### src/rtl/mips_pkg.sv
// Shared encodings for the MIPS control path: FSM states, opcode/funct values,
// ALU control codes, mux select codes and the per-state control word.
package mips_pkg;

  typedef enum logic [3:0] {
    S_FETCH  = 4'd0,
    S_DECODE = 4'd1,
    S_MEMADR = 4'd2,
    S_MEMRD  = 4'd3,
    S_MEMWB  = 4'd4,
    S_MEMWR  = 4'd5,
    S_EXEC   = 4'd6,
    S_ALUWB  = 4'd7,
    S_BRANCH = 4'd8,
    S_ADDIEX = 4'd9,
    S_ADDIWB = 4'd10,
    S_JUMP   = 4'd11
  } state_t;

  typedef enum logic [1:0] {
    ALUOP_ADD   = 2'b00,
    ALUOP_SUB   = 2'b01,
    ALUOP_FUNCT = 2'b10
  } aluop_t;

  localparam logic [5:0] OP_RTYPE = 6'b000000;
  localparam logic [5:0] OP_LW    = 6'b100011;
  localparam logic [5:0] OP_SW    = 6'b101011;
  localparam logic [5:0] OP_BEQ   = 6'b000100;
  localparam logic [5:0] OP_ADDI  = 6'b001000;
  localparam logic [5:0] OP_J     = 6'b000010;

  localparam logic [5:0] FN_ADD = 6'b100000;
  localparam logic [5:0] FN_SUB = 6'b100010;
  localparam logic [5:0] FN_AND = 6'b100100;
  localparam logic [5:0] FN_OR  = 6'b100101;
  localparam logic [5:0] FN_SLT = 6'b101010;

  localparam logic [2:0] ULA_ADD = 3'b010;
  localparam logic [2:0] ULA_SUB = 3'b110;
  localparam logic [2:0] ULA_AND = 3'b000;
  localparam logic [2:0] ULA_OR  = 3'b001;
  localparam logic [2:0] ULA_SLT = 3'b111;

  localparam logic [1:0] SRCB_REGB   = 2'b00;
  localparam logic [1:0] SRCB_ONE    = 2'b01;
  localparam logic [1:0] SRCB_IMM    = 2'b10;
  localparam logic [1:0] SRCB_BRANCH = 2'b11;

  localparam logic [1:0] PCSRC_ALU    = 2'b00;
  localparam logic [1:0] PCSRC_ALUOUT = 2'b01;
  localparam logic [1:0] PCSRC_JUMP   = 2'b10;

  typedef struct packed {
    logic       irwrite;
    logic       pcwrite;
    logic       branch;
    logic       regwrite;
    logic       memwrite;
    logic       iord;
    logic       regdst;
    logic       memtoreg;
    logic       alusrca;
    logic [1:0] alusrcb;
    logic [1:0] pcsrc;
    logic [2:0] ula;
  } ctrl_t;

  function automatic ctrl_t ctrl_reset();
    ctrl_t c;
    c     = '0;
    c.ula = ULA_ADD;
    return c;
  endfunction

  function automatic logic op_legal(input logic [5:0] op);
    case (op)
      OP_RTYPE, OP_LW, OP_SW, OP_BEQ, OP_ADDI, OP_J: return 1'b1;
      default:                                      return 1'b0;
    endcase
  endfunction

  // Control word driven while the FSM sits in state s; ula comes from alu_decoder.
  function automatic ctrl_t ctrl_for(input state_t s, input logic [2:0] ula);
    ctrl_t c;
    c     = '0;
    c.ula = ula;
    case (s)
      S_FETCH: begin
        c.irwrite = 1'b1;
        c.pcwrite = 1'b1;
        c.alusrcb = SRCB_ONE;
        c.pcsrc   = PCSRC_ALU;
      end
      S_DECODE: c.alusrcb = SRCB_BRANCH;
      S_MEMADR: begin
        c.alusrca = 1'b1;
        c.alusrcb = SRCB_IMM;
      end
      S_MEMRD: c.iord = 1'b1;
      S_MEMWB: begin
        c.memtoreg = 1'b1;
        c.regwrite = 1'b1;
      end
      S_MEMWR: begin
        c.iord     = 1'b1;
        c.memwrite = 1'b1;
      end
      S_EXEC: begin
        c.alusrca = 1'b1;
        c.alusrcb = SRCB_REGB;
      end
      S_ALUWB: begin
        c.regdst   = 1'b1;
        c.regwrite = 1'b1;
      end
      S_BRANCH: begin
        c.alusrca = 1'b1;
        c.alusrcb = SRCB_REGB;
        c.pcsrc   = PCSRC_ALUOUT;
        c.branch  = 1'b1;
      end
      S_ADDIEX: begin
        c.alusrca = 1'b1;
        c.alusrcb = SRCB_IMM;
      end
      S_ADDIWB: c.regwrite = 1'b1;
      S_JUMP: begin
        c.pcsrc   = PCSRC_JUMP;
        c.pcwrite = 1'b1;
      end
      default: c = ctrl_reset();
    endcase
    return c;
  endfunction

endpackage

### src/rtl/alu_decoder.sv
// Funct/aluop to 3-bit ALU control decode; shared with the single-cycle core.
module alu_decoder
  import mips_pkg::*;
(
  input  logic [5:0] funct,
  input  aluop_t     aluop,
  output logic [2:0] ula_ctrl,
  output logic       illegal_funct
);

  // Unknown functs fall back to add and flag illegal_funct.
  always_comb begin
    ula_ctrl      = ULA_ADD;
    illegal_funct = 1'b0;
    case (aluop)
      ALUOP_ADD: ula_ctrl = ULA_ADD;
      ALUOP_SUB: ula_ctrl = ULA_SUB;
      ALUOP_FUNCT: begin
        case (funct)
          FN_ADD:  ula_ctrl = ULA_ADD;
          FN_SUB:  ula_ctrl = ULA_SUB;
          FN_AND:  ula_ctrl = ULA_AND;
          FN_OR:   ula_ctrl = ULA_OR;
          FN_SLT:  ula_ctrl = ULA_SLT;
          default: begin
            ula_ctrl      = ULA_ADD;
            illegal_funct = 1'b1;
          end
        endcase
      end
      default: ula_ctrl = ULA_ADD;
    endcase
  end

endmodule

### src/rtl/multicycle_control.sv
// Moore sequencing FSM for the 8-bit multicycle MIPS datapath. The control word
// is registered from the next state so it is valid at the start of each state.
module multicycle_control
  import mips_pkg::*;
#(
  parameter int OP_W = 6,
  parameter int FN_W = 6
) (
  input  logic            clk,
  input  logic            rst_n,
  input  logic [OP_W-1:0] Opcode,
  input  logic [FN_W-1:0] Funct,
  input  logic            FlagZ,
  output logic [2:0]      ULAControl,
  output logic            IorD,
  output logic            MemWrite,
  output logic            IRWrite,
  output logic            RegDst,
  output logic            MemtoReg,
  output logic            RegWrite,
  output logic            ALUSrcA,
  output logic [1:0]      ALUSrcB,
  output logic [1:0]      PCSrc,
  output logic            PCEn,
  output logic            Illegal,
  output logic [3:0]      State
);

  state_t     state_r;
  state_t     next_s;
  logic       armed_r;
  logic       illfn_r;
  ctrl_t      ctrl_r;
  aluop_t     aluop_s;
  logic [2:0] ula_s;
  logic       illfn_s;
  logic       state_ok_s;

  // Next-state selection; holds FETCH until armed.
  always_comb begin
    next_s = S_FETCH;
    if (!armed_r) begin
      next_s = S_FETCH;
    end else begin
      case (state_r)
        S_FETCH: next_s = S_DECODE;
        S_DECODE: begin
          case (Opcode)
            OP_LW, OP_SW: next_s = S_MEMADR;
            OP_RTYPE:     next_s = S_EXEC;
            OP_BEQ:       next_s = S_BRANCH;
            OP_ADDI:      next_s = S_ADDIEX;
            OP_J:         next_s = S_JUMP;
            default:      next_s = S_FETCH;
          endcase
        end
        S_MEMADR: begin
          if (Opcode == OP_SW) begin
            next_s = S_MEMWR;
          end else begin
            next_s = S_MEMRD;
          end
        end
        S_MEMRD: next_s = S_MEMWB;
        S_EXEC: begin
          if (illfn_r) begin
            next_s = S_FETCH;
          end else begin
            next_s = S_ALUWB;
          end
        end
        S_ADDIEX: next_s = S_ADDIWB;
        default:  next_s = S_FETCH;
      endcase
    end
  end

  // ALU operation class for the state being entered.
  always_comb begin
    aluop_s = ALUOP_ADD;
    if (next_s == S_EXEC) begin
      aluop_s = ALUOP_FUNCT;
    end else if (next_s == S_BRANCH) begin
      aluop_s = ALUOP_SUB;
    end else begin
      aluop_s = ALUOP_ADD;
    end
  end

  alu_decoder u_alu_decoder (
    .funct         (Funct),
    .aluop         (aluop_s),
    .ula_ctrl      (ula_s),
    .illegal_funct (illfn_s)
  );

  // State, arming flag and registered control word.
  always_ff @(posedge clk or negedge rst_n) begin
    if (!rst_n) begin
      state_r <= S_FETCH;
      armed_r <= 1'b0;
      illfn_r <= 1'b0;
      ctrl_r  <= ctrl_reset();
    end else begin
      armed_r <= 1'b1;
      state_r <= next_s;
      illfn_r <= illfn_s;
      ctrl_r  <= ctrl_for(next_s, ula_s);
    end
  end

  // Corrupted state codes must never let a write enable through.
  assign state_ok_s = armed_r && (state_r <= S_JUMP);

  assign ULAControl = ctrl_r.ula;
  assign IorD       = ctrl_r.iord;
  assign RegDst     = ctrl_r.regdst;
  assign MemtoReg   = ctrl_r.memtoreg;
  assign ALUSrcA    = ctrl_r.alusrca;
  assign ALUSrcB    = ctrl_r.alusrcb;
  assign PCSrc      = ctrl_r.pcsrc;
  assign IRWrite    = state_ok_s & ctrl_r.irwrite;
  assign RegWrite   = state_ok_s & ctrl_r.regwrite;
  assign MemWrite   = state_ok_s & ctrl_r.memwrite;
  assign PCEn       = state_ok_s & (ctrl_r.pcwrite | (ctrl_r.branch & FlagZ));
  assign Illegal    = armed_r & (((state_r == S_DECODE) & ~op_legal(Opcode)) |
                                 ((state_r == S_EXEC) & illfn_r));
  assign State      = state_r;

endmodule
### config.mk
export PLATFORM = asap7
export DESIGN_NAME = multicycle_control
export DESIGN_NICKNAME = d
export VERILOG_FILES = /design/src/rtl/mips_pkg.sv /design/src/rtl/alu_decoder.sv /design/src/rtl/multicycle_control.sv
export SDC_FILE = /design/constraint.sdc
export NUM_CORES = 1
export LEC_CHECK = 0
export BUFFER_PORTS_ARGS = -buffer_cell BUFx2_ASAP7_75t_R
export CORE_MARGIN = 1.5
export CORE_UTILIZATION = 55
export CORNER = TC
export CTS_BUF_LIST = BUFx4_ASAP7_75t_R BUFx8_ASAP7_75t_R
export CTS_CLUSTER_DIAMETER = 30
export DETAILED_ROUTE_END_ITERATION = 12
export PLACE_DENSITY = 0.89
export RECOVER_POWER = 25
export SLEW_MARGIN = 20
export SYNTH_ARGS = -nofsm -noshare
export SYNTH_HDL_FRONTEND = slang
export SYNTH_SLANG_ARGS = --single-unit
### constraint.sdc
# times in ps, capacitances in fF
create_clock -name clk -period 340 [get_ports clk]
set_clock_uncertainty 10 [all_clocks]
set_input_delay 68 -clock clk [delete_from_list [all_inputs] [get_ports clk]]
set_output_delay 68 -clock clk [all_outputs]
set_load 1 [all_outputs]
==> results.md <==
- Largest net degree at the start of global routing: 22
- Total Routing Usage GR: 0.05413
- Synth Flop Type: DFFASRHQNx1
- Sink Count: 21
- Vias: 1375
- Critical Path Source: Opcode[1]
- Mean Syn Cell Area: 0.1352 um^2
- Min cycle time layout: about 330 ps
- Final WS setup: 5.887 ps
- Depth of the CTS H-tree: 1
- Total power: 0.1145 mW
- First-pass GRT wire length: 547 um
- Slew HR: 0.7281
- Chip Height: 8.696 um
- Core area: 30.62 um^2
- Leak: 17.59 nW
- Drt drc: 0
- Max Slew Vio Count: 0
- Hold Path Class: input pin to asynchronous set/reset pin
- Die ar.: 75.62 um^2
- CTS Buffer Depth: 2
- Clock-pin transition on the worst setup and hold timing paths: 22 ps
- Flop pwr share: 0.435
- Crit path max fanout: 4
- IO Port Bufs: 34
- Crit. End Element: output port
- Combinational Power Share: 0.227
- Hold violation count in the final report: 0
- Die Width: 8.696 um
- Worst VDD drop: 4319 uV
- Max-cap violations: 0
- Post-synth ARST share: 1.000
- Synth cell types: 33
- Int Power: 0.07702 mW
- Total routed wirelength: 332 um
- CP Launch Type: input pin
- Switch Pwr: between 0.03 and 0.04 mW
- Remaining Overflow, GRT: 0
- WP data arrival: 256 ps
- Crit-path cells: BUFx2, OR3x1, OR4x1, AND2x2, AND5x1, OA21x2, BUFx2
- Pre-Repair DR Iteration Count: 2
- Num CTS Buffers: 3
- Final period util: 0.9827
- Hpwl dp: 278.9 um
- Post-CTS Hold Fix Bufs: 0
- Setup Viol. Count Final: 0
- Clock network power share: 0.338
- Final ANT Viol Nets: 0
- Layout net count: 205
- Vias in the first global route: 1263
- Status: finished, final reports clean
- CTS tree: done
- Placement Setup Slack: 3.661 ps
- Rows: 20
- Iteration-0 DRC Markers: 4
- WS Path Type: input pin to output port
- CTS root buf: BUFx4
- Avg WL per Cell: roughly 1.4 um
- Yosys warning count: 1
- ANT cells: 0
- Vias per inst: 6.004
- Clk Latency, worst-skew pair: 52 ps
- Critical Path RT: 262 ps
- Cells after Synth: ~130
- Sequential share of the synthesized area: 0.4461
- Area Overhead vs Synth: 27.29%
- Worst R2R Start: State[3]
- Share of cells above drive strength 1: 0.4127
- PD cells: 5040 nW/um^2
- GPL Wtd Cong: between 0.5 and 0.6
- Fmax: between 2000 and 3000 MHz
- Worst path max stage delay: roughly 42 ps
- Synthesized cell area: ~18 um^2
- Yosys reg bits: 21
- Ports: 35
- Most used cell, CP: BUFx2
- Worst slew pin tran: roughly 87 ps
- Crit-path slowest cell: OR4x1
- Switching Share: 0.3272
- Initial core utilization: 0.5829
routing by layer:
metal / up-vias / routed length, um / track usage
M7: - / 0 / 0
M6: 0 / 0 / 0
M5: 0 / 21 / 0.02922
M4: 22 / 32 / 0.02131
M3: 89 / 169 / 0.1128
M2: 729 / 109 / 0.1013
M1: 535 / - / -
cell families after synthesis:
group                     share of synthesized area
and+or+nand+nor                              0.3145
other                                      0.002451
xor gates and xnor gates                   0.008987
buffers and inverters                       0.09722
DFF                                          0.4461
AOI/OAI and AO/OA                            0.1307
through the flow:
step / hold WS (ps) / utilization / setup TNS (ps) / instances / area (um^2)
final: 13.69 / 0.7419 / 0 / 229 / 22.72
after global routing: 13.71 / 0.7419 / -0.1765 / 229 / 22.72
after CTS: 14.51 / 0.7386 / 0 / 228 / 22.61
after detailed placement: 74.11 / 0.7238 / 0 / 223 / 22.16
after global placement: 73.60 / 0.7238 / 0 / 223 / 22.16
after floorplan: 31.33 / - / 0 / 153 / 18.76
area by class of cell:
cell class	instances	area, um^2
Clock buffer	3	0.3062
Multi-Input combinational cell	77	8.106
Tie cell	22	0.9623
Timing Repair Buffer	39	2.931
Tap cell	40	1.166
Sequential cell	21	7.961
Clock inverter	1	0.05832
Inverter	26	1.225
Fill cell	157	7.902
cells in the mapped netlist (2+ instances only):
library cell / count / area share
INVx1: 22 / 0.054
AND3x1: 5 / 0.025
OA21x2: 8 / 0.046
AND2x2: 8 / 0.039
OR2x2: 2 / 0.0098
INVx2: 2 / 0.0065
NOR2x1: 6 / 0.029
AND4x1: 5 / 0.029
NAND2x1: 5 / 0.025
AND5x1: 3 / 0.020
OR3x1: 4 / 0.020
AO22x1: 2 / 0.015
DFFASRHQNx1: 21 / 0.45
BUFx2: 7 / 0.029
OR4x1: 5 / 0.029
INVx3: 2 / 0.0082
AO21x2: 2 / 0.011
AO21x1: 5 / 0.025
OR5x1: 4 / 0.026
power by group through the flow:
stage	combinational, mW	sequential [mW]	clock, mW
after CTS	0.0257	0.0498	0.0393
after global placement	0.0250	0.0513	0
after detailed placement	0.0255	0.0514	0
after floorplan	0.0156	0.0516	0
final	0.0260	0.0498	0.0387
after global routing	0.0273	0.0499	0.0415
cells in the final DEF, fill, tap and decap left out, types with 5 or more instances in the layout:
master       instances
AND2x2               8
AND3x1               5
AND4x1               5
AO21x1               5
BUFx2               33
BUFx3                6
DFFASRHQNx1         21
INVx1               22
NAND2x1              5
NOR2x1               6
OA21x2               8
OR4x1                5
TIEHIx1             22
what timing repair did:
action | in CTS | in global routing
endpoints found under the setup margin | 1 | 1
setup buffers | 1 | 1
pin swaps | 0 | 3
gates resized for setup | 0 | 1
endpoints found under the hold margin | 0 | 0
sequential cells by signal, indices dropped and copies added, names as in the netlist:
signal,flops
illfn_r,1
IorD,1
MemtoReg,1
armed_r,1
ULAControl,3
ALUSrcB,2
ALUSrcA,1
RegDst,1
ctrl_r,4
PCSrc,2
State,4
critical path: cells and delay by family:
family	cells	cell delay, ps
buf+inv	2	40
simple gates	4	124
compound gates	1	23
final timing paths:
check,to,slack [ps],cells after the start
max,Illegal,6,7
min,ctrl_r[14],14,1
max reg2reg,illfn_r,19,7
min reg2reg,State[3],75,1
max in group asynchronous,ULAControl[1],260,1
min in group clk,ULAControl[0],42,3
No activity file was read; power rests on OpenSTA's default activity.
